**config.mk**
```make
export PLATFORM = ihp-sg13g2
export DESIGN_NAME = spi_arb_ctrl
export DESIGN_NICKNAME = d
export VERILOG_FILES = /design/src/rtl/spi_arb_ctrl.sv
export SDC_FILE = /design/constraint.sdc
export NUM_CORES = 1
export LEC_CHECK = 0
export BUFFER_PORTS_ARGS = -buffer_cell sg13g2_buf_1
export CORE_MARGIN = 18
export CORE_UTILIZATION = 43
export DETAILED_ROUTE_END_ITERATION = 8
export GPL_TIMING_DRIVEN = 0
export PLACE_DENSITY_LB_ADDON = 0.25
export SLEW_MARGIN = 30
export SYNTH_ARGS = -nofsm -noshare
export SYNTH_HDL_FRONTEND = slang
export SYNTH_SLANG_ARGS = --single-unit
```
**constraint.sdc**
```tcl
create_clock -name clk -period 2.3 [get_ports clk]
set_input_delay 0.345 -clock clk [delete_from_list [all_inputs] [get_ports clk]]
set_output_delay 0.345 -clock clk [all_outputs]
set_load 0.1 [all_outputs]
```
**src/rtl/spi_arb_ctrl.sv**
```systemverilog
// Two-requester SPI master: arbitrates req[1:0] and runs one 8-bit LSB-first transfer per grant.
// Define SPI_ARB_ROUND_ROBIN_EN for round-robin ties; otherwise requester 0 wins ties.
module spi_arb_ctrl #(
    parameter int CLK_DIV = 2
) (
    input  logic       clk,
    input  logic       s_reset,
    input  logic [1:0] req,
    input  logic [7:0] wdata0,
    input  logic [7:0] wdata1,
    output logic [1:0] gnt,
    output logic [1:0] done,
    output logic [7:0] rdata,
    output logic       busy,
    output logic [1:0] cs_n,
    output logic       seq_clk,
    output logic       mosi,
    input  logic       miso
);

    typedef enum logic [1:0] {
        IDLE,
        XFER,
        DONE
    } state_t;

    localparam logic [3:0] DIV_LAST = 4'(CLK_DIV - 1);

    state_t     state_q, state_d;
    logic [3:0] div_q, div_d;
    logic [2:0] bit_q, bit_d;
    logic [2:0] nxt_bit;
    logic [7:0] data_q, data_d;
    logic [7:0] rx_q, rx_d;
    logic       owner_q, owner_d;
    logic       winner;
    logic [7:0] win_data;

    logic [1:0] gnt_d, done_d, cs_n_d;
    logic [7:0] rdata_d;
    logic       busy_d, seq_d, mosi_d;

`ifdef SPI_ARB_ROUND_ROBIN_EN
    logic pref_q, pref_d;

    always_comb begin
        if (req == 2'b11) winner = pref_q;
        else              winner = ~req[0];
    end
`else
    always_comb winner = ~req[0];
`endif

    assign win_data = winner ? wdata1 : wdata0;
    assign nxt_bit  = bit_q + 3'd1;

    always_comb begin
        state_d = state_q;
        div_d   = div_q;
        bit_d   = bit_q;
        data_d  = data_q;
        rx_d    = rx_q;
        owner_d = owner_q;
        gnt_d   = 2'b00;
        done_d  = 2'b00;
        rdata_d = rdata;
        cs_n_d  = cs_n;
        seq_d   = seq_clk;
        mosi_d  = mosi;
`ifdef SPI_ARB_ROUND_ROBIN_EN
        pref_d  = pref_q;
`endif
        unique case (state_q)
            IDLE: begin
                // the done cycle doubles as the mandatory idle gap
                if (|req && !(|done)) begin
                    gnt_d   = winner ? 2'b10 : 2'b01;
                    cs_n_d  = winner ? 2'b01 : 2'b10;
                    owner_d = winner;
                    data_d  = win_data;
                    mosi_d  = win_data[0];
                    div_d   = 4'd0;
                    bit_d   = 3'd0;
                    seq_d   = 1'b0;
                    state_d = XFER;
`ifdef SPI_ARB_ROUND_ROBIN_EN
                    pref_d  = ~winner;
`endif
                end
            end
            XFER: begin
                if (div_q == DIV_LAST) begin
                    div_d = 4'd0;
                    if (!seq_clk) begin
                        seq_d       = 1'b1;
                        rx_d[bit_q] = miso;
                    end else begin
                        seq_d = 1'b0;
                        if (bit_q != 3'd7) begin
                            bit_d  = nxt_bit;
                            mosi_d = data_q[nxt_bit];
                        end else begin
                            state_d = DONE;
                        end
                    end
                end else begin
                    div_d = div_q + 4'd1;
                end
            end
            DONE: begin
                done_d  = owner_q ? 2'b10 : 2'b01;
                rdata_d = rx_q;
                cs_n_d  = 2'b11;
                mosi_d  = 1'b0;
                seq_d   = 1'b0;
                state_d = IDLE;
            end
            default: state_d = IDLE;
        endcase
        busy_d = (state_d != IDLE) || (|done_d);
    end

    always_ff @(posedge clk) begin
        if (!s_reset) begin
            state_q <= IDLE;
            div_q   <= 4'd0;
            bit_q   <= 3'd0;
            data_q  <= 8'd0;
            rx_q    <= 8'd0;
            owner_q <= 1'b0;
            gnt     <= 2'b00;
            done    <= 2'b00;
            rdata   <= 8'd0;
            busy    <= 1'b0;
            cs_n    <= 2'b11;
            seq_clk <= 1'b0;
            mosi    <= 1'b0;
`ifdef SPI_ARB_ROUND_ROBIN_EN
            pref_q  <= 1'b0;
`endif
        end else begin
            state_q <= state_d;
            div_q   <= div_d;
            bit_q   <= bit_d;
            data_q  <= data_d;
            rx_q    <= rx_d;
            owner_q <= owner_d;
            gnt     <= gnt_d;
            done    <= done_d;
            rdata   <= rdata_d;
            busy    <= busy_d;
            cs_n    <= cs_n_d;
            seq_clk <= seq_d;
            mosi    <= mosi_d;
`ifdef SPI_ARB_ROUND_ROBIN_EN
            pref_q  <= pref_d;
`endif
        end
    end

endmodule

```
# Word-level counts from Yosys, hierarchy flattened

Cells that the tools add are included.
W data, S select, Z words.

Bits in registers: 43
Bits in latches: 0
Bits in writable memories: 0
Memory bits (read-only): 0
Output and inout bits: 17
Word-level logic and storage cells: 82
Memories: 0

$add $sub $neg: 2
Multiply operators: 0
Divide/modulo/power cells: 0
Order comparisons: 3
Eq/ne operators: 8
Shift operators: 0
Multiplexer cells: 34
Bitwise operators: 2
Reductions and logical operators: 20

Operators by type and width:

| operator              | count |
|---|---|
| $mux W2               | 9 |
| $mux W3               | 4 |
| $reduce_and A5 Y1     | 2 |
| $mux W1               | 9 |
| $reduce_and A3 Y1     | 3 |
| $bwmux W8             | 1 |
| $lt A3 B4 Y1 const B  | 2 |
| $mux W4               | 2 |
| $mux W8               | 1 |
| $ne A2 B2 Y1 const B  | 4 |
| $pmux W2 S2           | 2 |
| $pmux W4 S2           | 1 |
| $pmux W1 S3           | 2 |
| $pmux W3 S2           | 1 |
| $reduce_and A2 Y1     | 3 |
| $reduce_bool A2 Y1    | 3 |
| $reduce_or A2 Y1      | 3 |
| $add A4 B1 Y4 const B | 1 |
| $eq A4 B1 Y1 const B  | 1 |
| $add A3 B1 Y3 const B | 1 |
| $bmux W1 S3           | 1 |
| $demux W1 S3          | 1 |
| $ge A3 B1 Y1 const B  | 1 |
| $ne A3 B3 Y1 const B  | 1 |
| other kinds (8)       | 10 |

# Depth between registers and ports, before layout

Gate-level depths: netlist of run 1.

Depth in word-level cells: 7
Gate-level depth with buffers: 8
Depth with buffers taken out: 5

# Worst setup path before layout of run 1

No wires, ideal clock.

Path type: reg2reg
Start: register done[0]
End: register div_q[1]
Setup time: 126 ps
Arrival: 1,124 ps
Slack: 1,050 ps
Stages on the path, launching flop included: 6
Path buffers: 0
Period minus slack after synthesis: 1,250 ps
Path through: dfrbpq_1 or2_1 nor4_1 nor2_1 o21ai_1 a21oi_1

Word-level cells in the longest chain between the ends: 5

Ends and longest elaborated chain:

| what                               | RTL line | RTL |
|---|---|---|
| from (decl)                        | 12       | `output logic [1:0] done,` |
| from (signal assigned)             | 149      | `done <= done_d;` |
| $reduce_or A2 Y1                   | 76       | `if (\|req && !(\|done)) begin` |
| $logic_not A1 Y1                   | 76       |  |
| $logic_and A1 B1 Y1                | 76       |  |
| $ne A2 B2 Y1 (no source line)      | --       |  |
| $reduce_and A2 Y1 (no source line) | --       |  |
| to (signal assigned)               | 143      | `div_q <= div_d;` |
| to (decl)                          | 30       | `logic [3:0] div_q, div_d;` |

Every way passes these cells.
A chain may end at the register's enable or synchronous reset.

# Worst setup path in the final report of run 1

Start: register state_q[0]
End: register rx_q[4]

Word-level cells in the longest chain between the ends: 2

Ends and longest elaborated chain:

| what                               | RTL line | RTL |
|---|---|---|
| from (decl)                        | 29       | `state_t state_q, state_d;` |
| from (signal assigned)             | 142      | `state_q <= state_d;` |
| $eq A2 B1 Y1                       | 73       | `unique case (state_q)` |
| $reduce_and A3 Y1 (no source line) | --       |  |
| to (signal assigned)               | 146      | `rx_q <= rx_d;` |
| to (decl)                          | 34       | `logic [7:0] rx_q, rx_d;` |

Every way passes these cells.

==> results of run 1 <==
-- metal layers --
layer   vias to the layer above  part of all wire, %  GRT usage (%)
Metal1                     1021                    -              -
Metal2                      791                   53           15.8
Metal3                       47                   44           8.98
Metal4                        0                  2.7          0.215
Metal5                        -                    0              0
-- worst min path at each step --
| stage | cells after the start | end |
|---|---|---|
| floorplan | 1 | done[0] |
| global placement | 1 | done[0] |
| detailed placement | 1 | done[0] |
| CTS | 1 | done[0] |
| global route | 1 | done[0] |
| finish | 1 | done[0] |
-- power breakdown --
part,internal (mW),switching [mW]
combinational,0.0490,0.0963
sequential,1.03,0.00826
clock,0.150,0.165
-- registers in the layout, indices dropped and copies added, names as in the netlist --
name     flops
rdata        8
seq_clk      1
cs_n         2
done         2
gnt          2
div_q        4
state_q      2
owner_q      1
mosi         1
data_q       8
busy         1
bit_q        3
rx_q         8
-- final cells by class --
cell class	count	area, µm²	area share (%)
flip-flops and latches	43	2110	43.4
tie cells	43	312	6.43
repair buffers	50	363	7.48
inverters	7	38.1	0.785
plain buffers	16	201	4.15
multi-input cells	170	1670	34.5
clock inverters	5	27.2	0.561
clock buffers	9	131	2.69
-- metrics by stage --
stage                     power, mW  util (%)
after global routing           1.56      53.2
after floorplan                1.16         -
final                          1.50      53.2
after detailed placement       1.20      51.5
after global placement         1.19      50.4
after CTS                      1.52      53.2
-- kinds of logic (layout without fill, tap and decap cells) --
group / after synthesis / count (layout) / share of synthesized area [%]
AOI/OAI and AO/OA: 45 / 45 / 10.3
xor gates and xnor gates: 1 / 1 / 0.360
buffers and inverters: 23 / 87 / 5.95
DFF: 43 / 43 / 52.3
muxes: 14 / 14 / 6.31
other: 1 / 43 / 0.180
and+or+nand+nor: 110 / 110 / 24.6
-- synth_stat cells --
library cell	instances	area share [%]
a21oi_1	25	5.6
a221oi_1	1	0.36
a22oi_1	1	0.27
and2_1	11	2.5
and3_1	2	0.63
and4_1	1	0.36
buf_1	8	1.4
buf_4	5	1.8
buf_8	3	1.8
dfrbpq_1	43	52
inv_1	7	0.95
mux2_1	14	6.3
nand2_1	13	2.3
nand2b_1	2	0.45
nand3_1	18	4.1
nand3b_1	1	0.32
nand4_1	8	2.2
nor2_1	25	4.5
nor2b_1	11	2.5
nor2b_2	1	0.32
nor3_1	7	1.6
nor4_1	3	0.81
nor4_2	1	0.54
o21ai_1	18	4.1
or2_1	4	0.90
or3_1	1	0.32
or4_1	1	0.36
tiehi	1	0.18
xor2_1	1	0.36
==> impl_results.md, run 1 <==
- Detail Placement HPWL: 5.86 mm
- Setup TNS: 0 ns
- Worst skew pair latency: 0.23 ns
- Starting Density: 44.2%
- Fraction of layout cells with a size suffix above 1: 5.54%
- First-pass GRT wire length: 11.6 mm
- ANT cells: 0
- Reg2Reg Setup Slack: 0.71 ns
- Critical path's slowest cell: nand3_1
- Slew Limit Fails: 0
- Metal3 routed WL: 3.20 mm
- Fin area: 4850 µm²
- Buffers & Inverters on Critical Path: 4
- CP peak stage delay: 0.26 ns
- Vias in the first global route: 1884
- Synth unique cells: 29
- Chip width: 133 µm
- CP endpoint kind: flop
- Via count: 1859
- Status: completed
- Worst path setup slack after routing: 0.714 ns
- DR DRC count: 0
- Routed Antenna Nets: 0
- Max H-tree Level: 3
- Inst Count DP: 329
- Yosys warning total: 1
- # rows: 25
- Clock sinks: 43
- Synthesis-to-finish area growth: 20.5%
- DP Area: 4700 µm²
- CTS tree: built
- Core area: 9120 µm²
- Register area share after synthesis: 52.3%
- Worst reg2reg startpoint: state_q[0]
- Clock transition at the registers of the reported paths: 0.04 ns
- CP startpoint: state_q[0]
- Largest net degree at the start of global routing: 9
- I/O pins: 38
- Fin crit period: 1.59 ns
- Worst path required time: 2.41 ns
- Crit start category: flop
- Post-CTS setup buffers: 0
- Starting DRT DRC Count: 122
- Yosys reg bits: 43
- Crit-path max FO: 8
- Final Setup Violations: 0
- CP top delay family: simple AND/OR/NAND/NOR gates
- Cts repair resizes: 0
- Final Non-Filler Cells: 343
- Area of the die: 17600 µm²
- Worst-Margin Slew: 0.446 ns
- Initial antenna violation count: 0
- Power density over cell area: 309 nW/µm²
- Final WL: 7.29 mm
- Drt pass-1 iters: 4
- Max-fanout violation count: 0
- Post-Syn Area per Cell: 17.0 µm²
- Nets: 361
- CTS Buffer Depth: 2
- Worst path cell trace: buf_8 -> buf_1 -> nor2b_2 -> buf_8 -> buf_1 -> nand3_1 -> or4_1 -> nand3_1 -> o21ai_1
- WHS: 0.261 ns
- Dpl ws: 0.775 ns
- Routed len/inst: 21.3 µm
- WP data arrival: 1.69 ns
- Final period util: 68.9%
- Num CTS Buffers: 9
- Hold Startpoint: owner_q
- Metal4 Wirelength: 197 µm
- GPL Wtd Cong: 0.504
- RSZ-0062 raised after global routing: false
- Worst min-delay path category: reg2reg
- R2r endpoint: rx_q[4]
- Fmax: 631 MHz
- Max IR drop VDD: 3.62 mV
- Reg2Reg Depth: 9
- Post-Synthesis Cells: 237
- CTS root buf: buf_4
- Port-buffer cells: 36
- Mapped cell area: 4030 µm²
- GR Overflow Total: 0
- Leakage: 283 nW
- Die height: 133 µm
- Max-Cap Viols: 0
- Tot GR Track Use: 6.02%
- Commonest cells after routing, fill and taps aside: buf_1, dfrbpq_1, tiehi
- Hold Vio Cnt, Final: 0
- Via density: 5.42
- Tapcells: 0
- Layout fillers: 538
- Crit path kind: reg2reg
- Crit. path cell count: 9
- Metal2 Wirelength: 3.89 mm
- Commonest non-fill, non-tap cell in the layout: buf_1
- CP Capture Point: rx_q[4]
- Hold Buf Count CTS: 0
- Slew Limit Headroom: 82.2%
- Max Clock Skew: 0.00604 ns
Note: power is estimated with default switching activity, not from simulation.
==> inputs of run 2 (changes only) <==
Clock period 2.3 ns to 1.46 ns, I/O delays scaled along.
==> run 2 against run 1 <==
  * Sequential share of layout area down 0.18 points
  * Clock-buffer cell count unchanged
  * Power rose by 58%
  * Critical path depth is 1 higher
  * Maximum frequency is 17% higher
  * Sequential cell count unchanged
  * Highest routed layer unchanged
==> impl_results.md, run 2 (synthesis gave the netlist of run 1 again) <==
- Status: completed (unchanged)
- Fraction of layout cells with a size suffix above 1: 6.69% (was 5.54%)
- Crit path kind: reg2reg (unchanged)
- Chip width: 133 µm (unchanged)
- ANT cells: 0 (unchanged)
- Max-Cap Viols: 0 (unchanged)
- Via density: 5.40 (was 5.42)
- CP peak stage delay: 0.20 ns (was 0.26 ns)
- Starting Density: 44.2% (unchanged)
- Leakage: 282 nW (was 283 nW)
- Num CTS Buffers: 9 (unchanged)
- GR Overflow Total: 0 (unchanged)
- Tot GR Track Use: 6.06% (was 6.02%)
- WP data arrival: 1.46 ns (was 1.69 ns)
- WHS: 0.193 ns (was 0.261 ns)
- Hold Vio Cnt, Final: 0 (unchanged)
- Tapcells: 0 (unchanged)
- Max-fanout violation count: 0 (unchanged)
- Starting DRT DRC Count: 111 (was 122)
- Routed Antenna Nets: 0 (unchanged)
- Die height: 133 µm (unchanged)
- Port-buffer cells: 36 (unchanged)
- Worst path required time: 1.57 ns (was 2.41 ns)
- # rows: 25 (unchanged)
- Vias in the first global route: 1889 (was 1884)
- Area of the die: 17600 µm² (unchanged)
- CP endpoint kind: flop (unchanged)
- Routed len/inst: 21.2 µm (was 21.3 µm)
- CTS tree: built (unchanged)
- Tot Pwr: 2.37 mW (was 1.50 mW)
- Metal2 Wirelength: 3.89 mm (about the same)
- CTS Buffer Depth: 2 (unchanged)
- RSZ-0062 raised after global routing: false (unchanged)
- Final Setup Violations: 0 (unchanged)
- Metal3 routed WL: 3.21 mm (was 3.20 mm)
- DR DRC count: 0 (unchanged)
- Slew Limit Fails: 0 (unchanged)
- Worst path setup slack after routing: 0.108 ns (was 0.714 ns)
- Hold Buf Count CTS: 0 (unchanged)
- Commonest non-fill, non-tap cell in the layout: buf_1 (unchanged)
- Worst path cell trace: buf_8 -> buf_2 -> nor2b_2 -> buf_8 -> buf_2 -> nand3_1 -> buf_4 -> or4_1 -> nand3_1 -> o21ai_1 (was buf_8 -> buf_1 -> nor2b_2 -> buf_8 -> buf_1 -> nand3_1 -> or4_1 -> nand3_1 -> o21ai_1)
- Metal4 Wirelength: 187 µm (was 197 µm)
- Final Non-Filler Cells: 344 (was 343)
- Max Clock Skew: 0.00698 ns (was 0.00604 ns)
- Fmax: 739 MHz (was 631 MHz)
- Drt pass-1 iters: 4 (unchanged)
- Inst Count DP: 329 (unchanged)
- Fin crit period: 1.35 ns (was 1.59 ns)
- Top flop regs: data_q: 8 flops, rdata: 8 flops, rx_q: 8 flops (unchanged)
- GPL Wtd Cong: 0.504 (unchanged)
- Largest net degree at the start of global routing: 9 (unchanged)
- Final WL: 7.28 mm (was 7.29 mm)
- Clock transition at the registers of the reported paths: 0.04 ns (about the same)
- Nets: 362 (was 361)
- Final period util: 92.6% (was 68.9%)
- Max IR drop VDD: 5.71 mV (was 3.62 mV)
- Crit start category: flop (unchanged)
- Critical path's slowest cell: or4_1 (was nand3_1)
- Via count: 1858 (was 1859)
- Dpl ws: -0.0650 ns (was 0.775 ns)
- Clock sinks: 43 (unchanged)
- Setup TNS: 0 ns (unchanged)
- Detail Placement HPWL: 5.86 mm (unchanged)
- Crit-path max FO: 8 (unchanged)
- CTS root buf: buf_4 (unchanged)
- Max H-tree Level: 3 (unchanged)
- Worst-Margin Slew: 0.441 ns (was 0.446 ns)
- Slew Limit Headroom: 82.4% (was 82.2%)
- First-pass GRT wire length: 11.7 mm (was 11.6 mm)
- Initial antenna violation count: 0 (unchanged)
- Worst skew pair latency: 0.23 ns (about the same)
- Commonest cells after routing, fill and taps aside: buf_1, dfrbpq_1, tiehi (unchanged)
- Core area: 9120 µm² (unchanged)
- Worst min-delay path category: in2reg (was reg2reg)
- I/O pins: 38 (unchanged)
- Power density over cell area: 486 nW/µm² (was 309 nW/µm²)
- Synthesis-to-finish area growth: 21.0% (was 20.5%)
[run 2: changes by cell type in the layout (fill, tap and decap cells not counted)]
cell   delta
buf_2     +3
buf_1     -3
buf_4     +1
[run 2: worst max-delay path, delay by kind of cell (launching register included)]
kind	cells	cell delay, ns
buffers and inverters	5	0.50
DFF	1	0.19
AOI/OAI and AO/OA	1	0.04
and+or+nand+nor	4	0.50
[run 2: area by class of cell]
| class | instances | area, µm² |
|---|---|---|
| Fill cell | 534 | 4240 |
| Sequential cell | 43 | 2110 |
| Multi-Input combinational cell | 170 | 1670 |
| Timing Repair Buffer | 51 | 383 |
| Tie cell | 43 | 312 |
| Buffer | 16 | 201 |
| Clock buffer | 9 | 131 |
| Inverter | 7 | 38.1 |
| Clock inverter | 5 | 27.2 |
[run 2: worst paths after layout]
kind	depth (start not counted)	to	slack, ns	startpoint
min	3	rx_q[2]	0.19	s_reset
max	10	rx_q[4]	0.11	state_q[0]
max reg2reg	10	rx_q[4]	0.11	state_q[0]
min reg2reg	1	done[0]	0.26	owner_q
[run 2: where the power goes]
group	switching, mW	internal [mW]
clock	0.260	0.236
combinational	0.152	0.0792
sequential	0.0129	1.63
[run 2: routing by layer]
layer	global-route usage, %	share of wire, %
Metal5	0	0
Metal3	9.00	44
Metal2	16.0	53
Metal4	0.108	2.6
[run 2: through the flow]
step | util (%) | cell area, µm²
floorplan | - | 4330
global placement | 50.4 | 4590
detailed placement | 51.5 | 4700
CTS | 53.4 | 4870
global route | 53.5 | 4870
finish | 53.5 | 4870
[run 2: repair_timing]
item	4_1_cts	5_1_grt
resized for setup	0	3
setup buffers	1	0
pin swaps	1	0
endpoints found under the setup margin	3	20
==> inputs of run 3 (changes only) <==
Settings changed: REMOVE_ABC_BUFFERS from default to 1.
Clock period 1.46 ns to 1.1 ns, I/O delays scaled along.
==> run 3 against run 2 <==
  * Sequential power grew 33%
  * Final cell count grew 3.2%
  * Via count grew 1.9%
  * Hold slack lost 0.014 ns
  * Power grew 35%
  * Non-clock buffer count grew 11
  * Clock-buffer cell count is the same
  * First-iteration DRC count shrank 3.6%
  * Die area is the same
  * Critical path type unchanged
  * Critical endpoint is now bit_q[1]
  * Highest routed layer unchanged
==> impl_results.md, run 3 (synthesis gave the netlist of run 1 again) <==
- Reg2Reg Depth: 8 (was 10)
- GR Util Metal3: 8.90% (was 9.00%)
- Worst-Margin Slew: 0.423 ns (was 0.441 ns)
- Crit start category: flop (unchanged)
- Routed Antenna Nets: 0 (unchanged)
- Fin area: 5080 µm² (was 4870 µm²)
- Most frequent CP cell: buf_8
- Max H-tree Level: 3 (unchanged)
- Tot GR Track Use: 6.06% (about the same)
- WP data arrival: 1.19 ns (was 1.46 ns)
- Initial antenna violation count: 0 (unchanged)
- Status: completed (unchanged)
- Starting Density: 44.2% (unchanged)
- CTS Buffer Depth: 2 (unchanged)
- Final period util: 97.4% (was 92.6%)
- Metal4 Usage GRT: 0% (was 0.108%)
- CTS tree: built (unchanged)
- Via count: 1893 (was 1858)
- Power density over cell area: 629 nW/µm² (was 486 nW/µm²)
- Detail Placement HPWL: 5.48 mm (was 5.86 mm)
- Fin crit period: 1.07 ns (was 1.35 ns)
- Via density: 5.33 (was 5.40)
- Starting DRT DRC Count: 107 (was 111)
- Commonest cells after routing, fill and taps aside: buf_1, tiehi, dfrbpq_1 (was buf_1, dfrbpq_1, tiehi)
- Clock sinks: 43 (unchanged)
- Final Non-Filler Cells: 355 (was 344)
- Die height: 133 µm (unchanged)
- Final WL: 7.73 mm (was 7.28 mm)
- Critical path's slowest cell: dfrbpq_2 (was or4_1)
- Max-fanout violation count: 0 (unchanged)
- Commonest non-fill, non-tap cell in the layout: buf_1 (unchanged)
- Slew Limit Headroom: 83.1% (was 82.4%)
- Synthesis-to-finish area growth: 26.2% (was 21.0%)
- Clock transition at the registers of the reported paths: 0.05 ns (was 0.04 ns)
- Slew Limit Fails: 0 (unchanged)
- Crit-path max FO: 5 (was 8)
- CTS root buf: buf_4 (unchanged)
- DP Area: 4550 µm² (was 4700 µm²)
- Worst min-delay path category: in2reg (unchanged)
- Max Clock Skew: 0.00614 ns (was 0.00698 ns)
- Port-buffer cells: 37 (was 36)
- Routed len/inst: 21.8 µm (was 21.2 µm)
- Dpl ws: -0.525 ns (was -0.0650 ns)
- RSZ-0062 raised after global routing: true (was false)
- I/O pins: 38 (unchanged)
- Largest net degree at the start of global routing: 9 (unchanged)
- Hold Buf Count CTS: 0 (unchanged)
- CP peak stage delay: 0.21 ns (was 0.20 ns)
- CP startpoint: state_q[0] (unchanged)
- Vias in the first global route: 1879 (was 1889)
- Crit path kind: reg2reg (unchanged)
- Max-Cap Viols: 0 (unchanged)
- Worst path cell trace: nor2b_2 -> buf_8 -> nand3_1 -> buf_2 -> buf_8 -> nand2_2 -> and2_1 -> o21ai_1 (was buf_8 -> buf_2 -> nor2b_2 -> buf_8 -> buf_2 -> nand3_1 -> buf_4 -> or4_1 -> nand3_1 -> o21ai_1)
- Core area: 9120 µm² (unchanged)
- Inst Count DP: 321 (was 329)
- R2r endpoint: bit_q[1] (was rx_q[4])
- GPL Wtd Cong: 0.503 (was 0.504)
- Reg2Reg Setup Slack: 0.03 ns (was 0.11 ns)
- Worst path setup slack after routing: 0.0286 ns (was 0.108 ns)
- ANT cells: 0 (unchanged)
- Metal2 usage: 16.3% (was 16.0%)
- Fmax: 933 MHz (was 739 MHz)
- Chip width: 133 µm (unchanged)
- Leakage: 274 nW (was 282 nW)
- Worst path required time: 1.22 ns (was 1.57 ns)
- Final Setup Violations: 0 (unchanged)
- Fraction of layout cells with a size suffix above 1: 13.8% (was 6.69%)
- DR DRC count: 0 (unchanged)
- GR Overflow Total: 0 (unchanged)
- Setup TNS: 0 ns (unchanged)
- Nets: 373 (was 362)
- # rows: 25 (unchanged)
- Max IR drop VDD: 4.67 mV (was 5.71 mV)
- First-pass GRT wire length: 11.8 mm (was 11.7 mm)
- Worst reg2reg startpoint: state_q[0] (unchanged)
- Top flop regs: data_q: 8 flops, rdata: 8 flops, rx_q: 8 flops (unchanged)
- Worst skew pair latency: 0.23 ns (about the same)
- Area of the die: 17600 µm² (unchanged)
- CP Capture Point: bit_q[1] (was rx_q[4])
- Num CTS Buffers: 9 (unchanged)
- Hold Vio Cnt, Final: 0 (unchanged)
- Tapcells: 0 (unchanged)
- Drt pass-1 iters: 4 (unchanged)
- Busiest grt layer: Metal2 (unchanged)
- CP endpoint kind: flop (unchanged)
## run 3: cell count changes in the layout (fill, tap and decap cells not counted), sizes merged
cell	delta
buf	+11
## run 3: layout make-up
class	count	area, µm²
clock buffers	9	131
clock inverters	5	27.2
fillers	524	4030
inverters	7	39.9
multi-input cells	170	1730
flip-flops and latches	43	2120
tie cells	43	312
repair buffers	78	731
## run 3: worst max-delay path: cells and delay by family (launching register included)
kind	cells	cell delay (ns)
compound gates	1	0.06
flops	1	0.21
buf+inv	3	0.32
simple gates	4	0.38
## run 3: timing repair
item / CTS / global route
endpoints found under the setup margin: 37 / 27
endpoints found under the hold margin: 0 / 0
setup buffers: 6 / 15
resized for setup: 19 / 29
pin swaps: 2 / 18
## run 3: how the worst min path moves through the flow
stage	from	to	slack, ns	cells after the start
final	miso	rx_q[1]	0.18	3
after detailed placement	owner_q	done[0]	0.24	1
after floorplan	req[0]	gnt[1]	0.22	1
after CTS	wdata0[3]	data_q[3]	0.18	5
after global routing	miso	rx_q[1]	0.17	3
after global placement	owner_q	done[0]	0.24	1
## run 3: metal layers
layer | vias to the layer above | wire length (µm) | share of wire, %
Metal2 | 807 | 4450 | 58
Metal3 | 40 | 3110 | 40
Metal4 | 0 | 167 | 2.2
Metal5 | - | 0 | 0
Metal1 | 1046 | - | -
## run 3: report_power, final
group	switching [mW]	internal (mW)
clock network	0.362	0.314
registers	0.0177	2.16
logic	0.212	0.128
total	0.591	2.60
## run 3: metrics by stage
| stage | power (mW) | utilization [%] | hold slack, ns |
|---|---|---|---|
| after floorplan | 2.39 | - | 0.224 |
| after global placement | 2.46 | 48.3 | 0.240 |
| after detailed placement | 2.48 | 49.9 | 0.244 |
| after CTS | 3.17 | 53.0 | 0.180 |
| after global routing | 3.31 | 55.8 | 0.172 |
| final | 3.20 | 55.8 | 0.179 |
